**config.mk**
```make
export PLATFORM = ihp-sg13g2
export DESIGN_NAME = multu_hilo_unit
export DESIGN_NICKNAME = d
export VERILOG_FILES = /design/src/rtl/multu_hilo_unit.sv
export SDC_FILE = /design/constraint.sdc
export NUM_CORES = 1
export LEC_CHECK = 0
export ABC_AREA = 1
export BUFFER_PORTS_ARGS = -buffer_cell sg13g2_buf_4
export CORE_MARGIN = 20
export CORE_UTILIZATION = 60
export CTS_BUF_LIST = sg13g2_buf_4 sg13g2_buf_8
export CTS_CLUSTER_SIZE = 4
export DETAILED_ROUTE_END_ITERATION = 7
export HOLD_SLACK_MARGIN = 0.1
export PLACE_DENSITY = 0.84
export SLEW_MARGIN = 15
export SYNTH_ARGS = -nofsm -noshare
export SYNTH_HDL_FRONTEND = slang
export SYNTH_SLANG_ARGS = --single-unit
export TNS_END_PERCENT = 30
```
**constraint.sdc**
```tcl
create_clock -name clk -period 2.7 [get_ports clk]
set_clock_uncertainty 0.2 [all_clocks]
set_input_delay 0 -clock clk [delete_from_list [all_inputs] [get_ports clk]]
set_output_delay 0 -clock clk [all_outputs]
set_load 0.005 [all_outputs]
```
**src/rtl/multu_hilo_unit.sv**
```systemverilog
// Sequential radix-2 shift-add unsigned multiplier with the HI/LO register pair.
// Stalls the pipeline when MFHI/MFLO or a second MULTU arrives while a multiply is in flight.
module multu_hilo_unit #(
  parameter int unsigned WIDTH = 32
) (
  input  logic             clk,
  input  logic             rst,
  input  logic             start,
  input  logic [WIDTH-1:0] op_a,
  input  logic [WIDTH-1:0] op_b,
  input  logic             flush,
  input  logic             mf_req,
  input  logic             mf_sel,
  output logic [WIDTH-1:0] hilo_out,
  output logic             busy,
  output logic             done,
  output logic             stall
);

  localparam int unsigned CntW = (WIDTH > 1) ? $clog2(WIDTH) : 1;
  localparam logic [CntW-1:0] CntLast = CntW'(WIDTH - 1);

  typedef enum logic [0:0] {StIdle, StRun} state_e;

  state_e             state_q, state_d;
  logic [WIDTH-1:0]   mcand_q, mcand_d;
  logic [WIDTH-1:0]   mplier_q, mplier_d;
  logic [2*WIDTH-1:0] acc_q, acc_d;
  logic [CntW-1:0]    cnt_q, cnt_d;
  logic [WIDTH-1:0]   hi_q, hi_d;
  logic [WIDTH-1:0]   lo_q, lo_d;
  logic               done_q, done_d;

  logic [WIDTH:0]     sum;
  logic [2*WIDTH-1:0] step_acc;

  // Add into the upper half with carry, then shift {carry, acc} right by one.
  always_comb begin
    sum      = {1'b0, acc_q[2*WIDTH-1:WIDTH]} + (mplier_q[0] ? {1'b0, mcand_q} : '0);
    step_acc = {sum, acc_q[WIDTH-1:1]};
  end

  always_comb begin
    state_d  = state_q;
    mcand_d  = mcand_q;
    mplier_d = mplier_q;
    acc_d    = acc_q;
    cnt_d    = cnt_q;
    hi_d     = hi_q;
    lo_d     = lo_q;
    done_d   = 1'b0;
    unique case (state_q)
      StIdle: begin
        if (start && !flush) begin
          mcand_d  = op_a;
          mplier_d = op_b;
          acc_d    = '0;
          cnt_d    = '0;
          state_d  = StRun;
        end
      end
      StRun: begin
        if (flush) begin
          state_d = StIdle;
        end else begin
          acc_d    = step_acc;
          mplier_d = mplier_q >> 1;
          cnt_d    = cnt_q + CntW'(1);
          if (cnt_q == CntLast) begin
            hi_d    = step_acc[2*WIDTH-1:WIDTH];
            lo_d    = step_acc[WIDTH-1:0];
            done_d  = 1'b1;
            state_d = StIdle;
          end
        end
      end
      default: state_d = StIdle;
    endcase
  end

  always_ff @(posedge clk or negedge rst) begin
    if (!rst) begin
      state_q  <= StIdle;
      mcand_q  <= '0;
      mplier_q <= '0;
      acc_q    <= '0;
      cnt_q    <= '0;
      hi_q     <= '0;
      lo_q     <= '0;
      done_q   <= 1'b0;
    end else begin
      state_q  <= state_d;
      mcand_q  <= mcand_d;
      mplier_q <= mplier_d;
      acc_q    <= acc_d;
      cnt_q    <= cnt_d;
      hi_q     <= hi_d;
      lo_q     <= lo_d;
      done_q   <= done_d;
    end
  end

  always_comb begin
    busy     = (state_q == StRun);
    done     = done_q;
    stall    = busy & (mf_req | start);
    hilo_out = mf_sel ? hi_q : lo_q;
  end

endmodule

```
==> run metrics, run 1 <==
flop2flop setup slack=-0.02 ns; CTS tree=built; Metal4 Routed Length=2094 um; failing checks=fanout limit, setup timing; setup violators final=2; Synth cell types=22; HPWL Detailed=24120 um; Critical Path Start=mplier_q[0]$_DFFE_PN0P_; uppermost layer routed=Metal5; Max IR drop VDD=9150 uV; # nets final=1533; DRC errors left=0; Relative slew margins=0.8690; Setup CP Type=reg -> reg; # IOs=105; reg2reg start=mplier_q[0]$_DFFE_PN0P_; hold crit path type=reg -> reg; FMAX=0.3673 GHz; Antenna diodes=0; PD cells=395.7 nW/um2; Worst Setup EP=hi_q[20]$_DFFE_PN0P_; reg2reg end=hi_q[20]$_DFFE_PN0P_; global-route wire length before repair=60150 um; Overflow after GRT=0; peak fanout along the critical path=8; Metal2 WL=21410 um; site row count=44; worst skew pair latency=0.31 ns; CP dominant cell by count=nand2_2; cell leakage power=542.7 nW; setup ws final=-0.02222 ns; syn nets=1142; Die W=210.3 um; via density per instance=6.065; Final Max Slew Viols=0; H-tree lvl count=5; register area share after synthesis=0.5573; Worst-Margin Slew=0.3285 ns; First DRT Iteration DRCs=610; Initial Util=0.6158; DR vias=8898; number of synthesized register bits=198; ANT nets after route=0; Fin. Hold Viols=0; slowest CP cell=dfrbpq_2; CP peak stage delay=0.24 ns; synth warn=1; Synth Cell Area=17400 um2; drt total wl=38260 um; P&R area growth vs syn=34.08%; Core Region=28260 um2; Clock Pin Slew Worst Setup and Hold Paths=0.03 ns; Worst EP required=2.69 ns; initial antenna violation count=0; max-fanout violation count=1; die area=44230 um2; total chip power=9.233 mW; # Taps=0; Buffers on Ports=104; share of layout cells above drive strength 1=0.1377; Crit path arrival time=2.71 ns; drt pass-1 iters=4; cell count after synthesis=1072; Hold WS=0.09508 ns; minimum clock period=2.722 ns; max-cap viol count=0; vias in the first global route=8919; clk buf depth=3; Metal3 WL=14720 um; status=complete, but fails checks; Final GP Congestion=0.5546; TritonCTS Buffers=49; largest net degree at the start of global routing=17; commonest non-fill, non-tap cells in the layout=197 x dfrbpq_1, 188 x o21ai_1, 161 x dlygate4sd3_1; DR WL/cell=26.08 um; CTS root buf=buf_8; Sink Count=198; cell-by-cell trace of the critical path=nand2_2 > nor2b_2 > nand3_1 > nand2_2 > nand3_1 > nand2_2 > nand3_1 > nand2_2 > nand2_2 > nand2_2 > nand3_1 > nand2_2 > nand2_2 > nand2_2 > a21oi_1 > o21ai_1 > nand2_2 > o21ai_1 > nand3_1 > a21oi_2 > nand2_1 > o21ai_1 > xor2_1 > o21ai_1; total track usage=0.1151; Worst R2R Path Depth=24; Final Util=0.8257; Die H=210.3 um; Startpoint Class=flop; syn avg cell area=16.23 um2; commonest non-fill, non-tap cell in the layout=dfrbpq_1; period utilization=1.008; RSZ-0062 raised after global routing=true; CP Capture Type=flop
==> Yosys cell counts <==
master	number	share of area
nand2b_1	49	0.026
buf_2	1	0.00052
buf_4	1	0.00083
nand2_2	33	0.021
inv_1	102	0.032
nor2b_2	1	0.00073
mux2_1	44	0.046
a21oi_1	75	0.039
or2_1	1	0.00052
dfrbpq_1	198	0.56
nand3_1	18	0.0094
nor3_1	18	0.0094
buf_1	56	0.023
o21ai_1	188	0.098
xnor2_1	20	0.017
xor2_1	11	0.0092
a21o_1	2	0.0015
and2_1	2	0.0010
and3_1	9	0.0066
nor2b_1	6	0.0031
nand2_1	163	0.068
nor2_1	74	0.031
==> layout make-up <==
class                      count  area (um2)
sequential                   198        9702
multi-input combinational    714        6741
timing repair buffer         398        5149
fill                         925        4926
clock buffer                  49        1156
inverter                     102       555.2
clock inverter                 6       32.66
==> critical path, delay by kind of cell (launching register included) <==
| family | cells | cell delay (ns) |
|---|---|---|
| xor+xnor | 1 | 0.18 |
| simple gates | 17 | 1.31 |
| flops | 1 | 0.24 |
| compound gates | 6 | 0.69 |
==> routing by layer <==
metal / vias to the layer above / track usage
Metal2: 4116 / 0.3161
Metal4: 6 / 0.006084
Metal5: - / 0
Metal1: 4436 / -
Metal3: 340 / 0.1575
==> cell families after synthesis <==
kind of cell | synth area share
AO/OA/AOI/OAI | 0.1386
flip-flops | 0.5573
buffers and inverters | 0.05661
AND/OR/NAND/NOR | 0.1758
multiplexers | 0.04587
XOR/XNOR | 0.02585
==> metrics by stage <==
stage               setup TNS, ns  area (um2)  setup slack, ns  std cells
floorplan                       0       17400           0.2214       1072
global placement                0       19360          0.02202       1235
detailed placement        -0.2343       19360         -0.05182       1235
CTS                             0       23200          0.01808       1453
global route               -2.257       23340          -0.2101       1467
finish                   -0.04065       23340         -0.02222       1467
==> timing repair <==
item,4_1_cts,5_1_grt
setup buffers,2,14
hold buffers,161,0
endpoints found under the hold margin,167,0
setup endpoints to repair,8,21
pin swaps,1,8
gates resized for setup,3,7
==> sequential cells by signal, indices dropped and copies added, names as in the netlist <==
signal / flops
cnt_q: 5
busy: 1
hi_q: 32
mcand_q: 32
done: 1
acc_q: 63
mplier_q: 32
lo_q: 32
==> power by group <==
group | switching [mW] | total [mW] | internal [mW]
registers | 0.242 | 4.90 | 4.65
logic | 1.20 | 2.16 | 0.953
clock network | 0.843 | 2.18 | 1.34
total | 2.29 | 9.23 | 6.94
==> worst min-delay path by stage <==
stage / startpoint / end / slack, ns / cells after the start
after floorplan: mf_req / stall / -0.12 / 2
after global placement: op_b[31] / mplier_q[31]$_DFFE_PN0P_ / -0.04 / 3
after detailed placement: op_a[29] / mcand_q[29]$_DFFE_PN0P_ / -0.03 / 3
after CTS: hi_q[15]$_DFFE_PN0P_ / hi_q[15]$_DFFE_PN0P_ / 0.10 / 2
after global routing: hi_q[13]$_DFFE_PN0P_ / hi_q[13]$_DFFE_PN0P_ / 0.11 / 2
final: acc_q[24]$_DFFE_PN0P_ / acc_q[23]$_DFFE_PN0P_ / 0.1 / 2
Note: power is estimated with default switching activity, not from simulation.
==> inputs of run 2 (changes only) <==
Settings changed: CORE_UTILIZATION 60 to 59, CTS_BUF_LIST sg13g2_buf_4 sg13g2_buf_8 to default, PLACE_DENSITY 0.84 to 0.83.
==> run metrics, run 2 (synthesized netlist as in run 1, its figures left out) <==
Sequential Power Share=0.494 (was 0.530); Relative slew margins=0.8555 (was 0.8690); DR WL/cell=28.14 um (was 26.08 um); Filler cells=809 (was 925); Final GP Congestion=0.5495 (was 0.5546); setup ws final=-0.08019 ns (was -0.02222 ns); post-place setup slack=-0.01406 ns (was -0.05182 ns); CP dominant cell by count=nand2_2 (unchanged); Crit path arrival time=2.83 ns (was 2.71 ns); peak fanout along the critical path=4 (was 8); site row count=44 (unchanged); minimum clock period=2.780 ns (was 2.722 ns); flop2flop setup slack=-0.08 ns (was -0.02 ns); commonest non-fill, non-tap cells in the layout=222 x dlygate4sd3_1, 197 x dfrbpq_1, 188 x o21ai_1 (was 197 x dfrbpq_1, 188 x o21ai_1, 161 x dlygate4sd3_1); Buffers on Ports=104 (unchanged); CTS root buf=buf_8 (unchanged); commonest non-fill, non-tap cell in the layout=dlygate4sd3_1 (was dfrbpq_1); Die H=211.8 um (was 210.3 um); Largest register FFs=63 (unchanged); drt total wl=43080 um (was 38260 um); share of layout cells above drive strength 1=0.1274 (was 0.1377); # IOs=105 (unchanged); Clock Pin Slew Worst Setup and Hold Paths=0.03 ns (about the same); vias in the first global route=9298 (was 8919); Max IR drop VDD=5161 uV (was 9150 uV); largest net degree at the start of global routing=17 (unchanged); DR vias=9646 (was 8898); Inst Count DP=1240 (was 1235); reg2reg start=mcand_q[1]$_DFFE_PN0P_ (was mplier_q[0]$_DFFE_PN0P_); Antenna diodes=0 (unchanged); Most flops, register=acc_q (unchanged); Critical Path Start=mcand_q[1]$_DFFE_PN0P_ (was mplier_q[0]$_DFFE_PN0P_); Initial Util=0.6106 (was 0.6158); DRC errors left=0 (unchanged); initial antenna violation count=0 (unchanged); Comb pwr share=0.236 (was 0.234); Final Max Slew Viols=0 (unchanged); reg2reg end=hi_q[31]$_DFFE_PN0P_ (was hi_q[20]$_DFFE_PN0P_); hold crit path type=reg -> reg (unchanged); Die W=211.8 um (was 210.3 um); HPWL Detailed=24210 um (was 24120 um); # nets final=1597 (was 1533); Sink Count=198 (unchanged); crit-path leading delay family=simple AND/OR/NAND/NOR gates (unchanged); slowest CP cell=dfrbpq_1 (was dfrbpq_2); Worst-Margin Slew=0.3623 ns (was 0.3285 ns); First DRT Iteration DRCs=707 (was 610); Final Util=0.8652 (was 0.8257); setup violators final=9 (was 2); worst skew pair latency=0.38 ns (was 0.31 ns); Worst R2R Path Depth=35 (was 24); # Taps=0 (unchanged); cell count along the critical path=35 (was 24); cell leakage power=518.9 nW (was 542.7 nW); P&R area growth vs syn=41.69% (was 34.08%); TritonCTS Buffers=49 (unchanged); Worst EP required=2.75 ns (was 2.69 ns); hold_sp=lo_q[10]$_DFFE_PN0P_ (was acc_q[24]$_DFFE_PN0P_); FMAX=0.3597 GHz (was 0.3673 GHz); Worst Path Buf+Inv=0 (unchanged); clk buf depth=3 (unchanged); Worst Setup EP=hi_q[31]$_DFFE_PN0P_ (was hi_q[20]$_DFFE_PN0P_); via density per instance=6.300 (was 6.065); Overflow after GRT=0 (unchanged); total chip power=9.939 mW (was 9.233 mW); PD cells=403.1 nW/um2 (was 395.7 nW/um2); die area=44840 um2 (was 44230 um2); total track usage=0.1259 (was 0.1151); Int Pwr=7.490 mW (was 6.944 mW); CP Capture Type=flop (unchanged); CP peak stage delay=0.22 ns (was 0.24 ns); global-route wire length before repair=65370 um (was 60150 um); period utilization=1.030 (was 1.008); sw frac=0.2464 (was 0.2479); Core Region=28500 um2 (was 28260 um2); max-fanout violation count=1 (unchanged); H-tree lvl count=5 (unchanged); drt pass-1 iters=4 (unchanged); Fin. Hold Viols=0 (unchanged); Setup CP Type=reg -> reg (unchanged); failing checks=fanout limit, setup timing (unchanged); ANT nets after route=0 (unchanged); max-cap viol count=0 (unchanged); CTS tree=built (unchanged); status=complete, but fails checks (unchanged); Startpoint Class=flop (unchanged); clock share of power=0.270 (was 0.236); RSZ-0062 raised after global routing=true (unchanged); Psw=2.449 mW (was 2.289 mW); Non-Filler Instances=1531 (was 1467)
run 2: how the worst min path moves through the flow:
stage                              end  depth (start not counted)
2_1_floorplan                    stall                          2
3_3_place_gp   mcand_q[25]$_DFFE_PN0P_                          3
3_5_place_dp   mcand_q[29]$_DFFE_PN0P_                          3
4_1_cts          acc_q[25]$_DFFE_PN0P_                          2
5_1_grt           lo_q[27]$_DFFE_PN0P_                          2
6_report          lo_q[10]$_DFFE_PN0P_                          2
run 2: stage by stage:
step	TNS, ns	hold slack (ns)	instance area (um2)
final	-0.3242	0.09000	24660
after global routing	-3.640	0.1182	24660
after CTS	0	0.1000	24550
after detailed placement	-0.02190	-0.02912	19380
after global placement	0	-0.03160	19380
after floorplan	0	-0.1185	17400
run 2: worst min-delay path, stage by stage (launching register included):
cell and delay [ns]:
dfrbpq_1 0.18, nand2_1 0.04, o21ai_1 0.04
run 2: area by class of cell:
type	instances	area [um2]	share of cell area
Sequential cell	198	9702	0.3934
Multi-Input combinational cell	714	6731	0.2730
Timing Repair Buffer	462	6134	0.2488
Clock buffer	49	1504	0.06100
Inverter	102	555.2	0.02251
Clock inverter	6	32.66	0.001324
run 2: layer usage:
metal,part of all wire,track usage,routed length [um],vias to the layer above
Metal5,0.00051,0,22,-
Metal3,0.37,0.1615,16040,546
Metal2,0.54,0.3532,23210,4512
Metal1,-,-,-,4582
Metal4,0.088,0.01326,3806,6
run 2: power by group through the flow:
stage                     Sequential (mW)  Clock [mW]  Combinational [mW]
after CTS                            4.87        2.67                2.16
after detailed placement             4.90           0                1.77
after global routing                 4.94        2.81                2.53
after global placement               4.89           0                1.72
after floorplan                      4.82           0                1.27
final                                4.90        2.69                2.35
run 2: what timing repair did:
item / 4_1_cts / 5_1_grt
cloned: 0 / 0
hold buffers: 222 / 0
hold endpoints to repair: 231 / 0
pin swaps: 1 / 7
setup buffers: 1 / 13
gates resized for setup: 3 / 3
setup endpoints to repair: 8 / 21
==> inputs of run 3 (changes only) <==
Settings changed: BUFFER_PORTS_ARGS -buffer_cell sg13g2_buf_4 to default, CORE_UTILIZATION 59 to 61, DONT_BUFFER_PORTS from default to 1, PLACE_DENSITY 0.83 to 0.81.
==> run metrics, run 3 (synthesized netlist as in run 1, its figures left out) <==
post-place setup slack=-0.04021 ns (was -0.01406 ns); hold buffer count at cts=193 (was 222); global-route wire length before repair=61340 um (was 65370 um); Inst Count DP=1095 (was 1240); Fin. Hold Viols=198 (was 0); CTS root buf=buf_8 (unchanged); Clock Pin Slew Worst Setup and Hold Paths=0.03 ns (about the same); DR vias=8875 (was 9646); Die H=208.9 um (was 211.8 um); cell leakage power=529.5 nW (was 518.9 nW); Crit path arrival time=2.78 ns (was 2.83 ns); share of layout cells above drive strength 1=0.06569 (was 0.1274); largest net degree at the start of global routing=199 (was 17); vias in the first global route=8652 (was 9298); CP Capture Type=flop (unchanged); status=complete, but fails checks (unchanged); crit-path leading delay family=simple AND/OR/NAND/NOR gates (unchanged); Antenna diodes=0 (unchanged); total track usage=0.1188 (was 0.1259); commonest non-fill, non-tap cell in the layout=dfrbpq_1 (was dlygate4sd3_1); sw frac=0.2422 (was 0.2464); drt pass-1 iters=5 (was 4); Psw=2.375 mW (was 2.449 mW); setup ws final=-0.03239 ns (was -0.08019 ns); FF+latch area=9705 um2 (was 9702 um2); HPWL Detailed=21620 um (was 24210 um); Worst-Margin Slew=0.3649 ns (was 0.3623 ns); PD cells=436.6 nW/um2 (was 403.1 nW/um2); minimum clock period=2.732 ns (was 2.780 ns); reg2reg end=hi_q[20]$_DFFE_PN0P_ (was hi_q[31]$_DFFE_PN0P_); # IOs=105 (unchanged); Non-Filler Instances=1370 (was 1531); Worst EP required=2.75 ns (about the same); First DRT Iteration DRCs=809 (was 707); P&R area growth vs syn=29.09% (was 41.69%); # Taps=0 (unchanged); Sequential Power Share=0.500 (was 0.494); via density per instance=6.478 (was 6.300); Overflow after GRT=0 (unchanged); CP dominant cell by count=nand2_2 (unchanged); Core Region=27380 um2 (was 28500 um2); Most flops, register=acc_q (unchanged); CTS tree=built (unchanged); Int Pwr=7.432 mW (was 7.490 mW); Relative slew margins=0.8545 (was 0.8555); Buffers on Ports=0 (was 104); flop2flop setup slack=-0.03 ns (was -0.08 ns); clock share of power=0.274 (was 0.270); initial antenna violation count=0 (unchanged); worst skew pair latency=0.38 ns (about the same); reg2reg start=mplier_q[0]$_DFFE_PN0P_ (was mcand_q[1]$_DFFE_PN0P_); Die W=208.9 um (was 211.8 um); failing checks=hold timing, fanout limit, setup timing (was fanout limit, setup timing); Startpoint Class=flop (unchanged); TritonCTS Buffers=49 (unchanged); max-fanout violation count=1 (unchanged); site row count=43 (was 44); cell-by-cell trace of the critical path=nand2_2 > nor2b_2 > nand3_1 > nand2_2 > nand3_1 > nand2_2 > nand3_1 > nand2_2 > nand2_2 > nand2_2 > nand3_1 > nand2_2 > nand2_2 > nand2_2 > a21oi_1 > o21ai_1 > nand2_1 > o21ai_1 > nand3_1 > a21oi_2 > nand2_1 > o21ai_1 > xor2_1 > o21ai_1; # nets final=1436 (was 1597); FMAX=0.3660 GHz (was 0.3597 GHz); Max IR drop VDD=6552 uV (was 5161 uV); period utilization=1.012 (was 1.030); peak fanout along the critical path=6 (was 4); DRC errors left=0 (unchanged); drt total wl=39880 um (was 43080 um); Final GP Congestion=0.5499 (was 0.5495); uppermost layer routed=Metal5 (unchanged); Metal3 WL=15080 um (was 16040 um); Hold WS=-0.4424 ns (was 0.09000 ns); Worst R2R Path Depth=24 (was 35); hold crit path type=in -> async (was reg -> reg); Metal2 WL=21980 um (was 23210 um); setup violators final=6 (was 9); Comb pwr share=0.226 (was 0.236); clk buf depth=3 (unchanged); max-cap viol count=0 (unchanged); CP peak stage delay=0.21 ns (was 0.22 ns); H-tree lvl count=5 (unchanged); DR WL/cell=29.11 um (was 28.14 um); Filler cells=908 (was 809); Setup CP Type=reg -> reg (unchanged); Worst Path Buf+Inv=0 (unchanged); RSZ-0062 raised after global routing=true (unchanged); total chip power=9.808 mW (was 9.939 mW); die area=43640 um2 (was 44840 um2); slowest CP cell=dfrbpq_2 (was dfrbpq_1); area occupied by multi-input gates=6731 um2 (unchanged); commonest non-fill, non-tap cells in the layout=195 x dfrbpq_1, 193 x dlygate4sd3_1, 188 x o21ai_1 (was 222 x dlygate4sd3_1, 197 x dfrbpq_1, 188 x o21ai_1); Final Util=0.8204 (was 0.8652); Largest register FFs=63 (unchanged); ANT nets after route=0 (unchanged); Metal4 Routed Length=2758 um (was 3806 um); Initial Util=0.6355 (was 0.6106); Final Max Slew Viols=0 (unchanged); Sink Count=198 (unchanged)
-- run 3: cell count changes in the layout (fill, tap and decap cells not counted) --
cell	change
dlygate4sd3_1	-29
dfrbpq_2	+2
dfrbpq_1	-2
buf_2	-2
nor2_1	-1
nor2_2	+1
buf_1	-25
nand2_1	+1
nand2_2	-1
buf_4	-105
-- run 3: cell type report --
class | count | area share
sequential | 198 | 0.4320
multi-input combinational | 714 | 0.2996
timing repair buffer | 301 | 0.1753
clock buffer | 49 | 0.06695
inverter | 102 | 0.02471
clock inverter | 6 | 0.001454
-- run 3: worst max-delay path by stage --
| stage | start | endpoint | slack (ns) | cells past startpoint |
|---|---|---|---|---|
| after floorplan | mplier_q[0]$_DFFE_PN0P_ | acc_q[63]$_DFFE_PN0P_ | 0.22 | 36 |
| after global placement | mplier_q[0]$_DFFE_PN0P_ | hi_q[31]$_DFFE_PN0P_ | 0.08 | 35 |
| after detailed placement | mplier_q[0]$_DFFE_PN0P_ | hi_q[31]$_DFFE_PN0P_ | -0.04 | 35 |
| after CTS | mplier_q[0]$_DFFE_PN0P_ | hi_q[31]$_DFFE_PN0P_ | 0.02 | 36 |
| after global routing | mplier_q[0]$_DFFE_PN0P_ | hi_q[30]$_DFFE_PN0P_ | -0.25 | 37 |
| final | mplier_q[0]$_DFFE_PN0P_ | hi_q[20]$_DFFE_PN0P_ | -0.03 | 24 |
-- run 3: power by group through the flow --
stage	registers (mW)	logic [mW]	clock network, mW
after detailed placement	4.89	1.61	0
final	4.90	2.22	2.69
after global placement	4.89	1.57	0
after CTS	4.87	2.03	2.66
after global routing	4.94	2.41	2.81
after floorplan	4.82	1.27	0
-- run 3: layer usage --
layer / GRT usage / up-vias
Metal1: - / 4249
Metal4: 0.008233 / 7
Metal5: 0 / -
Metal2: 0.3328 / 4200
Metal3: 0.1559 / 419
-- run 3: worst reg2reg max path, stage delays in order (launching register included) --
cell and delay [ns]:
dfrbpq_2 0.21, nand2_2 0.08, nor2b_2 0.07, nand3_1 0.13, nand2_2 0.06, nand3_1 0.12, nand2_2 0.06, nand3_1 0.11
nand2_2 0.06, nand2_2 0.06, nand2_2 0.04, nand3_1 0.08, nand2_2 0.06, nand2_2 0.05, nand2_2 0.05, a21oi_1 0.09
o21ai_1 0.11, nand2_1 0.09, o21ai_1 0.12, nand3_1 0.15, a21oi_2 0.12, nand2_1 0.08, o21ai_1 0.14, xor2_1 0.18
o21ai_1 0.08
-- run 3: timing repair --
action	in CTS	in global routing
pin swaps	1	4
endpoints found under the hold margin	382	198
setup buffers	1	20
gates resized for setup	2	5
endpoints found under the setup margin	6	27
-- run 3: stage by stage --
stage / area [um2] / TNS [ns]
after floorplan: 17400 / 0
after global placement: 17560 / 0
after detailed placement: 17560 / -0.1282
after CTS: 22260 / 0
after global routing: 22470 / -2.911
final: 22470 / -0.1397
